`src/rtl/sha256_block_sequencer_if.sv`:
```
// sha256_block_sequencer_if: message stream, core handshake and digest bus of the block sequencer
// master: sequencer side (drives in_ready, core_*, digest*, block_count, busy, err)
// slave:  environment side (message source, SHA256_Top instance, digest consumer)
interface sha256_block_sequencer_if;
    logic [31:0]  in_data;
    logic         in_valid;
    logic         in_ready;
    logic         in_last;
    logic         core_start;
    logic [511:0] core_block;
    logic [255:0] core_iv;
    logic [255:0] core_result;
    logic         core_done;
    logic [255:0] digest;
    logic         digest_valid;
    logic         digest_ready;
    logic [15:0]  block_count;
    logic         busy;
    logic         err;
    modport master (
        input  in_data, in_valid, in_last, core_result, core_done, digest_ready,
        output in_ready, core_start, core_block, core_iv, digest, digest_valid, block_count, busy, err
    );
    modport slave (
        output in_data, in_valid, in_last, core_result, core_done, digest_ready,
        input  in_ready, core_start, core_block, core_iv, digest, digest_valid, block_count, busy, err
    );
endinterface

```
`src/rtl/sha256_block_sequencer.sv`:
```
// sha256_block_sequencer: buffers 16-word blocks of a pre-padded message, drives SHA256_Top and chains the hash
// Ports: clk, reset (sync, active high), bus (sha256_block_sequencer_if.master):
//   in_data/in_valid/in_ready/in_last  message word stream, in_last qualifies word 15
//   core_start/core_block/core_iv      request to the core, held for the whole RUN state
//   core_result/core_done              core response
//   digest/digest_valid/digest_ready   final hash output
//   block_count, busy, err             status
// Optional: SHA256_SEQ_WDT_EN adds a core-done watchdog of WDT_CYCLES clocks driving sticky err.
module sha256_block_sequencer #(
`ifdef SHA256_SEQ_WDT_EN
    parameter int WDT_CYCLES = 1024
`endif
) (
    input logic                        clk,
    input logic                        reset,
    sha256_block_sequencer_if.master   bus
);
    localparam logic [255:0] IV = 256'h6a09e667bb67ae853c6ef372a54ff53a510e527f9b05688c1f83d9ab5be0cd19;

    typedef enum logic [1:0] {FILL, RUN, DRAIN, OUT} state_t;

    state_t       state;
    logic [3:0]   idx;
    logic [31:0]  words [16];
    logic [255:0] chain;
    logic         last_flag;
    logic         take;

    assign take = state == FILL && bus.in_valid && bus.in_ready;

    always_comb begin
        bus.core_block = '0;
        for (int i = 0; i < 16; i++) bus.core_block[32*(15-i) +: 32] = words[i];
    end

    assign bus.core_iv = chain;
    assign bus.busy    = !(state == FILL && idx == 4'd0 && bus.block_count == 16'd0);

    // Block buffer needs no reset: idx restarts at 0, so stale words are always overwritten.
    always_ff @(posedge clk)
        if (take) words[idx] <= bus.in_data;

`ifdef SHA256_SEQ_WDT_EN
    logic [31:0] wdt;
`else
    assign bus.err = 1'b0;
`endif

    always_ff @(posedge clk) begin
        if (reset) begin
            state            <= FILL;
            idx              <= '0;
            chain            <= IV;
            last_flag        <= 1'b0;
            bus.block_count  <= '0;
            bus.in_ready     <= 1'b1;
            bus.core_start   <= 1'b0;
            bus.digest_valid <= 1'b0;
            bus.digest       <= '0;
`ifdef SHA256_SEQ_WDT_EN
            wdt              <= '0;
            bus.err          <= 1'b0;
`endif
        end else begin
            case (state)
                FILL: if (take) begin
                    idx <= idx + 4'd1;
                    if (idx == 4'd15) begin
                        last_flag      <= bus.in_last;
                        state          <= RUN;
                        bus.in_ready   <= 1'b0;
                        bus.core_start <= 1'b1;
`ifdef SHA256_SEQ_WDT_EN
                        wdt            <= '0;
`endif
                    end
                end
                RUN: if (bus.core_done) begin
                    chain           <= bus.core_result;
                    bus.block_count <= bus.block_count + 16'(bus.block_count != 16'hFFFF);
                    if (last_flag) bus.digest <= bus.core_result;
                    bus.core_start  <= 1'b0;
                    state           <= DRAIN;
                end
`ifdef SHA256_SEQ_WDT_EN
                // Timeout abandons the message; DRAIN then falls through to FILL since last_flag is cleared.
                else if (wdt == 32'(WDT_CYCLES - 1)) begin
                    bus.err         <= 1'b1;
                    bus.core_start  <= 1'b0;
                    chain           <= IV;
                    bus.block_count <= '0;
                    last_flag       <= 1'b0;
                    state           <= DRAIN;
                end else wdt <= wdt + 32'd1;
`endif
                // Waiting for done to fall guarantees a fresh start edge for the next block.
                DRAIN: if (!bus.core_done) begin
                    state            <= last_flag ? OUT : FILL;
                    bus.digest_valid <= last_flag;
                    bus.in_ready     <= !last_flag;
                end
                OUT: if (bus.digest_ready) begin
                    bus.digest_valid <= 1'b0;
                    chain            <= IV;
                    last_flag        <= 1'b0;
                    bus.block_count  <= '0;
                    state            <= FILL;
                    bus.in_ready     <= 1'b1;
                end
            endcase
        end
    end
endmodule

```
`src/flat_wrapper.sv`:
```
// flat-port wrapper written by rule: the top's interface ports become plain ports
module sha256_block_sequencer_flat 
  (clk, reset, bus_in_data, bus_in_valid, bus_in_last, bus_core_result, bus_core_done, bus_digest_ready, bus_in_ready, bus_core_start, bus_core_block, bus_core_iv, bus_digest, bus_digest_valid, bus_block_count, bus_busy, bus_err);
  sha256_block_sequencer_if bus_i ();
  input logic clk;
  input logic reset;
  input wire logic [$bits(bus_i.in_data)-1:0] bus_in_data;
  input wire logic [$bits(bus_i.in_valid)-1:0] bus_in_valid;
  input wire logic [$bits(bus_i.in_last)-1:0] bus_in_last;
  input wire logic [$bits(bus_i.core_result)-1:0] bus_core_result;
  input wire logic [$bits(bus_i.core_done)-1:0] bus_core_done;
  input wire logic [$bits(bus_i.digest_ready)-1:0] bus_digest_ready;
  output wire logic [$bits(bus_i.in_ready)-1:0] bus_in_ready;
  output wire logic [$bits(bus_i.core_start)-1:0] bus_core_start;
  output wire logic [$bits(bus_i.core_block)-1:0] bus_core_block;
  output wire logic [$bits(bus_i.core_iv)-1:0] bus_core_iv;
  output wire logic [$bits(bus_i.digest)-1:0] bus_digest;
  output wire logic [$bits(bus_i.digest_valid)-1:0] bus_digest_valid;
  output wire logic [$bits(bus_i.block_count)-1:0] bus_block_count;
  output wire logic [$bits(bus_i.busy)-1:0] bus_busy;
  output wire logic [$bits(bus_i.err)-1:0] bus_err;
  assign bus_i.in_data = bus_in_data;
  assign bus_i.in_valid = bus_in_valid;
  assign bus_i.in_last = bus_in_last;
  assign bus_i.core_result = bus_core_result;
  assign bus_i.core_done = bus_core_done;
  assign bus_i.digest_ready = bus_digest_ready;
  assign bus_in_ready = bus_i.in_ready;
  assign bus_core_start = bus_i.core_start;
  assign bus_core_block = bus_i.core_block;
  assign bus_core_iv = bus_i.core_iv;
  assign bus_digest = bus_i.digest;
  assign bus_digest_valid = bus_i.digest_valid;
  assign bus_block_count = bus_i.block_count;
  assign bus_busy = bus_i.busy;
  assign bus_err = bus_i.err;
  sha256_block_sequencer u_core (.clk(clk), .reset(reset), .bus(bus_i));
endmodule
```
`config.mk`:
```
export PLATFORM = ihp-sg13g2
export DESIGN_NAME = sha256_block_sequencer_flat
export DESIGN_NICKNAME = d
export VERILOG_FILES = /design/src/rtl/sha256_block_sequencer_if.sv /design/src/rtl/sha256_block_sequencer.sv /design/src/flat_wrapper.sv
export SDC_FILE = /design/constraint.sdc
export NUM_CORES = 1
export LEC_CHECK = 0
export ABC_AREA = 1
export BUFFER_PORTS_ARGS = -buffer_cell sg13g2_buf_2
export CORE_AREA = 18 18 521 524
export DETAILED_ROUTE_END_ITERATION = 10
export DIE_AREA = 0 0 539 542
export PLACE_DENSITY_LB_ADDON = 0.05
export SYNTH_ARGS = -nofsm -noshare
export SYNTH_HDL_FRONTEND = slang
export SYNTH_SLANG_ARGS = --single-unit
```
`constraint.sdc`:
```
create_clock -name clk -period 2.97 [get_ports clk]
set_input_delay 0.1485 -clock clk [delete_from_list [all_inputs] [get_ports clk]]
set_output_delay 0.1485 -clock clk [all_outputs]
set_load 0.02 [all_outputs]
```
==> load_flow_metrics.sql, run 1 <==
INSERT INTO impl_metrics (metric_group, metric, value, unit) VALUES
('drt', 'routedLengthmetal2', '123.4', 'mm'),
('die', 'dieWidth', '539', 'um'),
('final_layout', 'fraction_of_final_layout_cells_sized_beyond_drive_strength_1', '22.10', '%'),
('global_routing', 'grt_start_max_net_pins', '17', ''),
('critical_path', 'timing_worst_setup_path_type', 'flop to flop', ''),
('placement', 'place_hpwl', '217.4', 'mm'),
('final_layout', 'design.final.nets', '7359', ''),
('drt', 'detailroute.wirelength.metal3', '133.9', 'mm'),
('logic_synthesis', 'synth.top_cells.by_area', 'sg13g2_dfrbpq_1, sg13g2_o21ai_1, sg13g2_nand2_1, sg13g2_a21oi_1, sg13g2_inv_1', ''),
('final_layout', 'layout.cells.most_common_list', 'sg13g2_buf_2, sg13g2_dfrbpq_1, sg13g2_tiehi, sg13g2_o21ai_1, sg13g2_nand2_1', ''),
('power', 'power.sequential.fraction', '55.3', '%'),
('sta', 'final.min_clock_period', '2.109', 'ns'),
('power', 'power_frac_clock', '37.9', '%'),
('drt', 'drtIter0Drc', '1757', ''),
('critical_path', 'critPathLaunch', 'u_core.state[1]', ''),
('cts', 'postCtsResizedCells', '0', ''),
('sta', 'max_fanout_violation_count', '1', ''),
('critical_path', 'worstPathArrival', '2.40', 'ns'),
('sta', 'rsz0062_at_grt', 'no', ''),
('logic_synthesis', 'yosys_warnings', '1', ''),
('min_path', 'worstHoldStart', 'bus_digest_ready', ''),
('cts', 'cts_htree_levels', '5', ''),
('final_layout', 'synthesis_to_layout_area_growth', '45.31', '%'),
('global_routing', 'number_of_antenna_violations_at_the_first_check_in_global_routing', '2', ''),
('power', 'switchingPower', '6.531', 'mW'),
('drt', 'drt_first_pass_iters', '4', ''),
('cts', 'clkTransAtPathRegs', '0.03', 'ns'),
('drt', 'route.antenna.remaining_nets', '0', ''),
('die', 'row_count', '133', ''),
('outcome', 'violations_in_the_final_reports', 'fanout limit', ''),
('global_routing', 'grt.overflow.total', '0', ''),
('placement', 'numPortBuffers', '1337', ''),
('logic_synthesis', 'register_bit_total_from_synthesis', '1050', ''),
('sta', 'fin_worst_skew', '0.01583', 'ns'),
('outcome', 'run_status', 'complete, but fails checks', ''),
('final_layout', 'ff_latch_area', '0.05144', 'mm2'),
('logic_synthesis', 'post-synth-top-area-fraction', '68.23', '%'),
('cts', 'clock_path_buffers', '4', ''),
('die', 'die_h', '542', 'um'),
('logic_synthesis', 'syn_area_per_cell', '18.72', 'um2'),
('sta', 'number_of_max_slew_violations_in_the_final_report', '0', ''),
('global_routing', 'number_of_global_route_vias_before_repair', '38310', ''),
('drt', 'remaining_drc_errors', '0', ''),
('drt', 'postRouteWirelength', '260.6', 'mm'),
('critical_path', 'worst_r2r_startpoint', 'u_core.state[1]', ''),
('placement', 'gp_congestion', '0.5976', ''),
('die', 'ioPinCount', '1339', ''),
('final_layout', 'multi_input_comb_area', '0.01897', 'mm2'),
('logic_synthesis', 'netlist-cell-type-count', '28', ''),
('power', 'power.share.switching', '17.95', '%'),
('logic_synthesis', 'synth_sequential_area_ratio', '68.23', '%'),
('power', 'static-leakage-power', '9603', 'nW'),
('sta', 'final_hold_slack', '0.09409', 'ns'),
('critical_path', 'path_max_fanout', '8', ''),
('final_layout', 'fillCellCount', '15510', ''),
('sta', 'slew_headroom', '78.80', '%'),
('critical_path', 'setup.worst_path.end_class', 'flop', ''),
('die', 'dieArea', '0.2921', 'mm2'),
('critical_path', 'critPathLaunchType', 'flop', ''),
('final_layout', 'mostFrequentLayoutCell', 'sg13g2_buf_2', ''),
('cts', 'clk_root_buffer_cell', 'sg13g2_buf_16', ''),
('sta', 'worstMarginPinSlew', '0.5316', 'ns'),
('drt', 'route.detailed.vias_per_inst', '5.170', ''),
('drt', 'route.vias.total', '36540', ''),
('flow_run', 'max_cap_viol', '0', ''),
('drt', 'avgRoutedWirePerCell', '36.88', 'um'),
('cts', 'clock_latency', '0.43', 'ns'),
('power', 'power_frac_comb', '6.8', '%'),
('final_layout', 'utilization', '43.36', '%'),
('drt', 'metal4_length', '3.333', 'mm'),
('logic_synthesis', 'top_cell_type_by_total_area_after_synthesis', 'sg13g2_dfrbpq_1', '');
-- Yosys cell counts --
cell / count
sg13g2_nor3_1: 13
sg13g2_nor2b_2: 1
sg13g2_buf_4: 5
sg13g2_buf_2: 35
sg13g2_and3_1: 3
sg13g2_nand2b_1: 4
sg13g2_buf_1: 292
sg13g2_nor4_1: 5
sg13g2_a21o_1: 1
sg13g2_inv_1: 439
sg13g2_nor2_2: 5
sg13g2_nor3_2: 3
sg13g2_inv_2: 4
sg13g2_nand4_1: 2
sg13g2_dfrbpq_1: 1050
sg13g2_nand3_1: 20
sg13g2_a21oi_2: 1
sg13g2_a21oi_1: 397
sg13g2_o21ai_1: 912
sg13g2_nand2_2: 4
sg13g2_nor2_1: 162
sg13g2_a22oi_1: 121
sg13g2_nor2b_1: 7
sg13g2_nand2_1: 536
sg13g2_buf_8: 2
sg13g2_tiehi: 1
sg13g2_nand3b_1: 1
sg13g2_tielo: 1
-- registers in the layout (all words and copies together) (netlist names) --
register and count:
u_core.bus.in_ready 1, u_core.idx 4, u_core.bus.digest_valid 1, u_core.words 512, u_core.bus.core_start 1, u_core.state 2
u_core.bus.block_count 16, u_core.last_flag 1, u_core.bus.core_iv 256, u_core.bus.digest 256
-- routing by layer --
metal,track usage (%),part of all wire (%)
Metal2,23.60,47
Metal3,20.70,51
Metal4,0.07251,1.3
Metal5,0,0.0054
-- cell families (layout without fill, tap and decap cells) --
family,count (synthesis),count (layout),share of synthesized area [%]
flops,1050,1050,68.23
simple gates,766,766,7.629
other cells,2,1051,0.01925
compound gates,1432,1432,17.53
buf+inv,777,2769,6.599
-- layout make-up --
| class | count | share of cell area [%] |
|---|---|---|
| clock buffer | 186 | 7.700 |
| inverter | 443 | 2.207 |
| multi-input combinational | 2198 | 17.32 |
| sequential | 1050 | 46.95 |
| tie | 1051 | 6.962 |
| timing repair buffer | 2140 | 18.87 |
-- stage by stage --
step | setup slack [ns] | power, mW | area [um2]
3_5_place_dp | 0.8397 | 22.51 | 96390
3_3_place_gp | 0.8678 | 22.51 | 96390
6_report | 0.8612 | 36.39 | 109600
2_1_floorplan | 1.692 | 21.19 | 83010
4_1_cts | 0.8279 | 36.58 | 109600
5_1_grt | 0.5914 | 37.38 | 109600
-- final timing paths --
check	cells after the start	endpoint	slack [ns]
min reg2reg	2	u_core.bus.digest[81]	0.28
max reg2reg	10	u_core.words[6][30]	0.86
max	10	u_core.words[6][30]	0.86
min	4	u_core.last_flag	0.09
-- worst max-delay path: stages (launching register included) --
cell,delay [ns]
sg13g2_dfrbpq_1,0.18
sg13g2_buf_1,0.15
sg13g2_nor2_2,0.15
sg13g2_nand3_1,0.22
sg13g2_inv_1,0.14
sg13g2_buf_1,0.23
sg13g2_nand3_1,0.38
sg13g2_buf_2,0.23
sg13g2_buf_1,0.17
sg13g2_nand2_1,0.07
sg13g2_o21ai_1,0.05
-- repair_timing --
item                      in CTS  in global routing
hold buffers                 290                  0
hold endpoints to repair     587                  0
setup buffers                  0                  0
-- power by group through the flow --
stage	registers (mW)	logic, mW	clock network [mW]
3_5_place_dp	20.3	2.23	0
6_report	20.1	2.47	13.8
5_1_grt	20.2	2.71	14.5
4_1_cts	20.1	2.49	14.0
3_3_place_gp	20.3	2.24	0
2_1_floorplan	20.6	0.616	0
Note: power is estimated with default switching activity, not from simulation.
==> run 2, diff against run 1 <==
ABC_AREA = 0   (was 1)
CORE_AREA = 18 18 529 532   (was 18 18 521 524)
DIE_AREA = 0 0 547 550   (was 0 0 539 542)
clock period = 1.8 ns   (was 2.97 ns; I/O delays follow)
==> run 2 against run 1 <==
The flow still finishes with violations (fanout limit). Via count shrank 8.8%. Clock skew shrank 0.0033 ns. Power grew 65%. Register-to-register slack lost 0.66 ns. Synthesized cell count shrank 13%. Setup slack lost 0.66 ns. Cell count shrank 8.1%. Critical endpoint is now u_core.bus.core_iv[5]. Largest power group unchanged.
==> load_flow_metrics.sql, run 2 <==
INSERT INTO impl_metrics (metric_group, metric, value, unit) VALUES
('drt', 'remaining_drc_errors', '0', ''),
('sta', 'slew_headroom', '87.63', '%'),
('logic_synthesis', 'ys_top_cells_by_count', 'sg13g2_dfrbpq_1, sg13g2_nand2_1, sg13g2_mux2_1, sg13g2_a21oi_1, sg13g2_nor2_1', ''),
('drt', 'route.antenna.remaining_nets', '0', ''),
('sta', 'final.period_utilization', '89.03', '%'),
('global_routing', 'number_of_antenna_violations_at_the_first_check_in_global_routing', '0', ''),
('final_layout', 'mostFrequentLayoutCell', 'sg13g2_buf_2', ''),
('sta', 'rsz0062_at_grt', 'no', ''),
('critical_path', 'critical_path_required', '2.09', 'ns'),
('logic_synthesis', 'post-synth-top-area-fraction', '66.13', '%'),
('drt', 'route.detailed.vias_per_inst', '5.134', ''),
('sta', 'setup-tns-final', '0', 'ns'),
('critical_path', 'ff2ff_setup_slack', '0.20', 'ns'),
('critical_path', 'critPathLaunchType', 'flop', ''),
('critical_path', 'cp_common_cell', 'sg13g2_buf_4', ''),
('outcome', 'run_status', 'complete, but fails checks', ''),
('global_routing', 'global_route.usage.total', '10.62', '%'),
('final_layout', 'multi_input_comb_area', '0.02248', 'mm2'),
('logic_synthesis', 'synthXorXnorAreaFrac', '0.05598', '%'),
('final_layout', 'synthesis_to_layout_area_growth', '42.75', '%'),
('die', 'n_tap_cell', '0', ''),
('critical_path', 'worst_r2r_startpoint', 'u_core.state[1]', ''),
('drt', 'routedLengthmetal2', '120.6', 'mm'),
('die', 'die_h', '550', 'um'),
('logic_synthesis', 'yosys_warnings', '1', ''),
('flow_run', 'max_cap_viol', '0', ''),
('sta', 'max_fanout_violation_count', '1', ''),
('logic_synthesis', 'synthCells', '3507', ''),
('critical_path', 'timing_worst_setup_path_type', 'flop to flop', ''),
('critical_path', 'worstReg2RegEnd', 'u_core.bus.core_iv[5]', ''),
('placement', 'place_hpwl', '212.6', 'mm'),
('sta', 'worstMarginPinSlew', '0.3101', 'ns'),
('logic_synthesis', 'register_bit_total_from_synthesis', '1050', ''),
('drt', 'route.vias.total', '33340', ''),
('logic_synthesis', 'synth-simple-area-share', '11.45', '%'),
('critical_path', 'critical_path.n_buffers_inverters', '4', ''),
('final_layout', 'layout.cells.most_common_list', 'sg13g2_buf_2, sg13g2_tiehi, sg13g2_dfrbpq_1, sg13g2_nand2_1, sg13g2_mux2_1', ''),
('cts', 'tritoncts.num_buffers', '181', ''),
('logic_synthesis', 'muxShareOfSynthArea', '12.20', '%'),
('final_layout', 'num_antenna_cells', '0', ''),
('final_layout', 'utilization', '42.61', '%'),
('power', 'power_density', '541.2', 'mW/mm2'),
('sta', 'setup_violations', '0', ''),
('sta', 'number_of_max_slew_violations_in_the_final_report', '0', ''),
('placement', 'gp_congestion', '0.6238', ''),
('min_path', 'worst_hold_path_type', 'input pin to flop', ''),
('drt', 'postRouteWirelength', '257.1', 'mm'),
('logic_synthesis', 'synth_sequential_area_ratio', '66.13', '%'),
('die', 'core_area', '0.2606', 'mm2'),
('final_layout', 'fillCellCount', '15780', ''),
('min_path', 'holdPathEnd', 'u_core.bus.digest[241]', ''),
('critical_path', 'critical_path.cell_chain', 'buf_4 -> mux2_1 -> nand2_1 -> buf_4 -> buf_4 -> buf_1 -> a22oi_1 -> nor2_1', ''),
('cts', 'numClockSinks', '1050', ''),
('final_layout', 'largest_register', 'u_core.words', ''),
('logic_synthesis', 'netlist-cell-type-count', '34', ''),
('critical_path', 'path_max_fanout', '8', ''),
('outcome', 'violations_in_the_final_reports', 'fanout limit', ''),
('critical_path', 'crit_slowest_cell', 'sg13g2_dfrbpq_1', ''),
('sta', 'final.min_clock_period', '1.603', 'ns'),
('die', 'row_count', '135', ''),
('drt', 'drtIter0Drc', '1452', ''),
('logic_synthesis', 'syn_area_per_cell', '22.18', 'um2'),
('logic_synthesis', 'syn-cell-area', '0.07779', 'mm2'),
('cts', 'clkTransAtPathRegs', '0.03', 'ns'),
('cts', 'cts_tree', 'built', ''),
('final_layout', 'fraction_of_final_layout_cells_sized_beyond_drive_strength_1', '25.49', '%'),
('final_layout', 'number_of_flip_flops_in_the_largest_register', '512', ''),
('sta', 'maximum_clock_frequency', '0.6240', 'GHz'),
('cts', 'cts_htree_levels', '5', ''),
('min_path', 'min_delay_path_depth', '4', ''),
('critical_path', 'worstPathArrival', '1.90', 'ns'),
('critical_path', 'rr_worst_depth', '8', ''),
('min_path', 'worstHoldStart', 'bus_core_result[241]', ''),
('die', 'ioPinCount', '1339', ''),
('logic_synthesis', 'synthFlopType', 'sg13g2_dfrbpq_1', ''),
('global_routing', 'grt_start_max_net_pins', '17', ''),
('sta', 'fin_worst_skew', '0.01252', 'ns'),
('cts', 'clock_path_buffers', '4', ''),
('power', 'static-leakage-power', '10060', 'nW'),
('logic_synthesis', 'synth_compound_area_share', '5.170', '%'),
('die', 'dieArea', '0.3009', 'mm2'),
('global_routing', 'number_of_global_route_vias_before_repair', '36390', ''),
('sta', 'hold_violations', '0', ''),
('placement', 'numPortBuffers', '1337', ''),
('drt', 'avgRoutedWirePerCell', '39.59', 'um'),
('critical_path', 'setup.worst_path.end_class', 'flop', ''),
('drt', 'metal4_length', '2.658', 'mm'),
('cts', 'clk_root_buffer_cell', 'sg13g2_buf_16', ''),
('power', 'totalPowerFinal', '60.09', 'mW'),
('logic_synthesis', 'most_used_standard_cell_by_instance_count_after_synthesis', 'sg13g2_dfrbpq_1', ''),
('logic_synthesis', 'largest_family_of_logic_cells_by_synthesized_area', 'multiplexers', ''),
('final_layout', 'design.final.nets', '6784', ''),
('final_layout', 'ff_latch_area', '0.05144', 'mm2'),
('die', 'start_util', '29.85', '%'),
('die', 'dieWidth', '547', 'um'),
('drt', 'detailroute.wirelength.metal3', '133.8', 'mm'),
('logic_synthesis', 'top_cell_type_by_total_area_after_synthesis', 'sg13g2_dfrbpq_1', ''),
('global_routing', 'grt_pass1_wl', '343.8', 'mm'),
('logic_synthesis', 'synth.top_cells.by_area', 'sg13g2_dfrbpq_1, sg13g2_mux2_1, sg13g2_nand2_1, sg13g2_a21oi_1, sg13g2_a22oi_1', ''),
('critical_path', 'cp_slowest_stage_delay', '0.25', 'ns'),
('critical_path', 'critPathTopFamily', 'buffers and inverters', ''),
('global_routing', 'grt.overflow.total', '0', ''),
('cts', 'clock_latency', '0.43', 'ns'),
('power', 'peakVddDrop', '11.55', 'mV'),
('drt', 'drt_first_pass_iters', '5', '');
-- run 2: changes by cell type after synthesis, sizes merged, moves of 10 or more --
cell / delta
buf: +11
nand2: +244
mux2: +523
and2: +10
or2: +13
nor2: -13
o21ai: -893
nand3: +116
inv: -429
a21oi: -127
-- run 2: routing by layer --
metal / GRT usage (%) / up-vias / share of wire [%]
Metal5: 0 / - / 0.0031
Metal4: 0.02441 / 2 / 1.0
Metal3: 20.15 / 284 / 52
Metal2: 22.38 / 15480 / 47
Metal1: - / 17570 / -
-- run 2: through the flow --
step	setup WS, ns	hold WS, ns	instances	cell area [um2]
6_report	0.1975	0.2203	6493	111000
5_1_grt	0.01210	0.08536	6493	111000
4_1_cts	0.008560	0.07259	6486	110900
3_5_place_dp	0.01505	0.2742	6007	97700
3_3_place_gp	0.01773	0.2701	6006	97690
2_1_floorplan	0.5709	0.1958	4556	85400
-- run 2: cells by family after synthesis --
family / after synthesis
and+or+nand+nor: 1153
muxes: 523
other: 2
AOI/OAI and AO/OA: 417
xor gates and xnor gates: 3
buffers and inverters: 359
DFF: 1050
-- run 2: area by class of cell --
type,count,area share (%)
timing repair buffer,2096,18.89
multi-input combinational,2096,20.25
sequential,1050,46.32
tie,1051,6.869
clock buffer,186,7.598
inverter,14,0.06863
-- run 2: report_power, final --
group	internal [mW]	switching, mW
Sequential	32.8	0.472
Clock	15.0	7.74
Combinational	1.77	2.28
-- run 2: worst max-delay path by stage --
stage	to	from	slack (ns)	cells after the start
2_1_floorplan	u_core.words[0][10]	u_core.bus.in_ready	0.57	8
3_3_place_gp	u_core.bus.core_iv[202]	u_core.state[0]	0.02	7
3_5_place_dp	u_core.bus.core_iv[79]	u_core.state[0]	0.02	7
4_1_cts	bus_busy	u_core.state[0]	0.009	6
5_1_grt	bus_busy	u_core.state[1]	0.01	5
6_report	u_core.bus.core_iv[5]	u_core.state[1]	0.20	8
-- run 2: timing repair --
item / CTS / global route
setup buffers: 0 / 7
pin swaps: 1 / 3
endpoints found under the setup margin: 1 / 145
hold endpoints to repair: 837 / 0
hold buffers: 293 / 0
cloned: 0 / 0
resized for setup: 5 / 6
-- run 2: tightest hold or removal path: cells and delay by family --
family | cells | cell delay, ns
AOI/OAI and AO/OA | 1 | 0.05
and+or+nand+nor | 1 | 0.03
buffers and inverters | 2 | 0.44
==> run 3, diff against run 2 <==
PLACE_DENSITY_LB_ADDON = unset   (was 0.05)
==> run 3 against run 2 <==
The flow still finishes with violations (fanout limit). Setup slack got worse by 0.030 ns. Register-to-register slack got worse by 0.03 ns. Combinational power up 2%. Cell count is 0.26% higher. Critical path type unchanged. First-iteration DRC count increased by 59%. Sequential power is essentially flat. Flip-flop and latch count did not move. Critical path depth decreased by 1. Utilization is 0.13 points higher. Highest routed layer unchanged. Clock-buffer cell count unchanged. Die area unchanged. Sequential share of layout area shrank 0.14 points.
==> load_flow_metrics.sql, run 3 (synthesis results as in run 2) <==
INSERT INTO impl_metrics (metric_group, metric, value, unit) VALUES
('power', 'power_density', '539.7', 'mW/mm2'),
('outcome', 'violations_in_the_final_reports', 'fanout limit', ''),
('die', 'dieWidth', '547', 'um'),
('critical_path', 'timing_worst_setup_path_type', 'flop to flop', ''),
('final_layout', 'layout.cells.most_common_list', 'sg13g2_buf_2, sg13g2_tiehi, sg13g2_dfrbpq_1, sg13g2_nand2_1, sg13g2_mux2_1', ''),
('sta', 'final.period_utilization', '90.70', '%'),
('global_routing', 'number_of_antenna_violations_at_the_first_check_in_global_routing', '2', ''),
('die', 'dieArea', '0.3009', 'mm2'),
('critical_path', 'critPathLaunchType', 'flop', ''),
('cts', 'clkTransAtPathRegs', '0.03', 'ns'),
('global_routing', 'grt_pass1_wl', '344.1', 'mm'),
('placement', 'placedCellCount', '5991', ''),
('outcome', 'run_status', 'complete, but fails checks', ''),
('final_layout', 'ff_latch_area', '0.05144', 'mm2'),
('die', 'row_count', '135', ''),
('drt', 'remaining_drc_errors', '0', ''),
('critical_path', 'path_max_fanout', '8', ''),
('critical_path', 'ff2ff_setup_slack', '0.17', 'ns'),
('critical_path', 'worstPathArrival', '1.95', 'ns'),
('drt', 'postRouteWirelength', '256.2', 'mm'),
('sta', 'rsz0062_at_grt', 'yes', ''),
('placement', 'numPortBuffers', '1337', ''),
('critical_path', 'critical_path_required', '2.12', 'ns'),
('sta', 'worstMarginPinSlew', '0.3390', 'ns'),
('sta', 'maximum_clock_frequency', '0.6125', 'GHz'),
('sta', 'finalWorstSetupSlack', '0.1674', 'ns'),
('global_routing', 'grt.overflow.total', '0', ''),
('sta', 'number_of_max_slew_violations_in_the_final_report', '0', ''),
('critical_path', 'critPathLaunch', 'u_core.state[0]', ''),
('drt', 'drt_first_pass_iters', '7', ''),
('power', 'static-leakage-power', '10170', 'nW'),
('final_layout', 'fraction_of_final_layout_cells_sized_beyond_drive_strength_1', '25.53', '%'),
('final_layout', 'mostFrequentLayoutCell', 'sg13g2_buf_2', ''),
('sta', 'slew_headroom', '86.48', '%'),
('drt', 'avgRoutedWirePerCell', '39.36', 'um'),
('cts', 'clock_path_buffers', '4', ''),
('min_path', 'worst_hold_path_type', 'input pin to flop', ''),
('placement', 'gp_congestion', '0.6393', ''),
('die', 'start_util', '29.85', '%'),
('final_layout', 'largest_register', 'u_core.words', ''),
('global_routing', 'grt_start_max_net_pins', '17', ''),
('placement', 'place_hpwl', '209.3', 'mm'),
('sta', 'final_hold_slack', '0.2313', 'ns'),
('drt', 'route.antenna.remaining_nets', '0', ''),
('cts', 'tritoncts.num_buffers', '181', ''),
('cts', 'clk_root_buffer_cell', 'sg13g2_buf_16', ''),
('drt', 'drtIter0Drc', '2311', ''),
('final_layout', 'fillCellCount', '15140', ''),
('final_layout', 'synthesis_to_layout_area_growth', '43.19', '%'),
('drt', 'route.detailed.vias_per_inst', '5.428', ''),
('critical_path', 'worst_r2r_startpoint', 'u_core.state[0]', ''),
('sta', 'setup_violations', '0', ''),
('global_routing', 'number_of_global_route_vias_before_repair', '36610', ''),
('die', 'core_area', '0.2606', 'mm2'),
('cts', 'cts_tree', 'built', ''),
('critical_path', 'setup.worst_path.end_class', 'flop', ''),
('die', 'n_tap_cell', '0', ''),
('power', 'peakVddDrop', '11.65', 'mV'),
('critical_path', 'worstReg2RegEnd', 'u_core.words[2][17]', ''),
('final_layout', 'number_of_flip_flops_in_the_largest_register', '512', ''),
('final_layout', 'layout.cells.non_filler', '6510', ''),
('die', 'die_h', '550', 'um'),
('sta', 'max_fanout_violation_count', '1', ''),
('critical_path', 'rr_worst_depth', '7', ''),
('drt', 'route.vias.total', '35340', ''),
('sta', 'fin_worst_skew', '0.05123', 'ns'),
('critical_path', 'setup.worst_path.end', 'u_core.words[2][17]', ''),
('final_layout', 'multi_input_comb_area', '0.02249', 'mm2'),
('cts', 'clock_latency', '0.45', 'ns'),
('power', 'totalPowerFinal', '60.11', 'mW'),
('global_routing', 'global_route.usage.total', '10.48', '%'),
('flow_run', 'max_cap_viol', '0', ''),
('sta', 'hold_violations', '0', ''),
('sta', 'final.min_clock_period', '1.633', 'ns'),
('final_layout', 'design.final.nets', '6799', ''),
('placement', 'post-place-ws', '-0.1463', 'ns'),
('die', 'ioPinCount', '1339', ''),
('cts', 'cts_htree_levels', '5', ''),
('cts', 'numClockSinks', '1050', '');
==> run 3: changes by cell type in the layout (fill, tap and decap cells not counted), sizes merged <==
| cell | change |
|---|---|
| antennanp | +1 |
| buf | -12 |
| dlygate4sd3 | +27 |
| inv | +1 |
==> run 3: routing by layer <==
| metal | wire [um] | track usage [%] |
|---|---|---|
| Metal2 | 121300 | 23.26 |
| Metal3 | 126000 | 18.69 |
| Metal4 | 8702 | 0.2997 |
| Metal5 | 169 | 0.01574 |
==> run 3: timing repair <==
action,4_1_cts,5_1_grt
hold endpoints to repair,871,41
hold buffers,294,26
pin swaps,2,3
endpoints found under the setup margin,216,412
setup buffers,4,7
resized for setup,3,35
==> run 3: cell type report <==
type                       count  share of cell area, %
clock inverter                 1               0.004887
sequential                  1050                  46.19
inverter                      14                0.06842
clock buffer                 186                  7.575
multi-input combinational   2096                  20.19
timing repair buffer        2111                  19.12
antenna                        1               0.004887
tie                         1051                  6.848
==> run 3: power by group <==
group          switching [mW]  internal (mW)
Sequential              0.523           32.8
Clock                    7.62           15.0
Combinational            2.35           1.80
==> run 3: worst max-delay path, stage by stage (launching register included) <==
cell and delay (ns):
sg13g2_dfrbpq_2 0.20, sg13g2_buf_2 0.10, sg13g2_buf_1 0.15, sg13g2_or4_1 0.29
sg13g2_nor3_2 0.18, sg13g2_buf_4 0.21, sg13g2_buf_2 0.18, sg13g2_mux2_1 0.19
==> run 3: worst min-delay path by stage <==
stage                               from                endpoint  depth (start not counted)
floorplan             bus_core_result[0]    u_core.bus.digest[0]                          2
global placement     bus_core_result[52]   u_core.bus.digest[52]                          3
detailed placement  bus_core_result[200]  u_core.bus.digest[200]                          3
CTS                 bus_core_result[153]  u_core.bus.digest[153]                          4
global route              bus_in_data[2]      u_core.words[6][2]                          3
finish              bus_core_result[149]  u_core.bus.digest[149]                          4
==> run 3: per-stage QoR <==
| stage | setup TNS (ns) | utilization (%) | cell area, um2 |
|---|---|---|---|
| 2_1_floorplan | 0 | - | 85400 |
| 3_3_place_gp | -7.526 | 37.38 | 97410 |
| 3_5_place_dp | -16.33 | 37.38 | 97420 |
| 4_1_cts | 0 | 42.48 | 110700 |
| 5_1_grt | -0.07206 | 42.74 | 111400 |
| 6_report | 0 | 42.74 | 111400 |
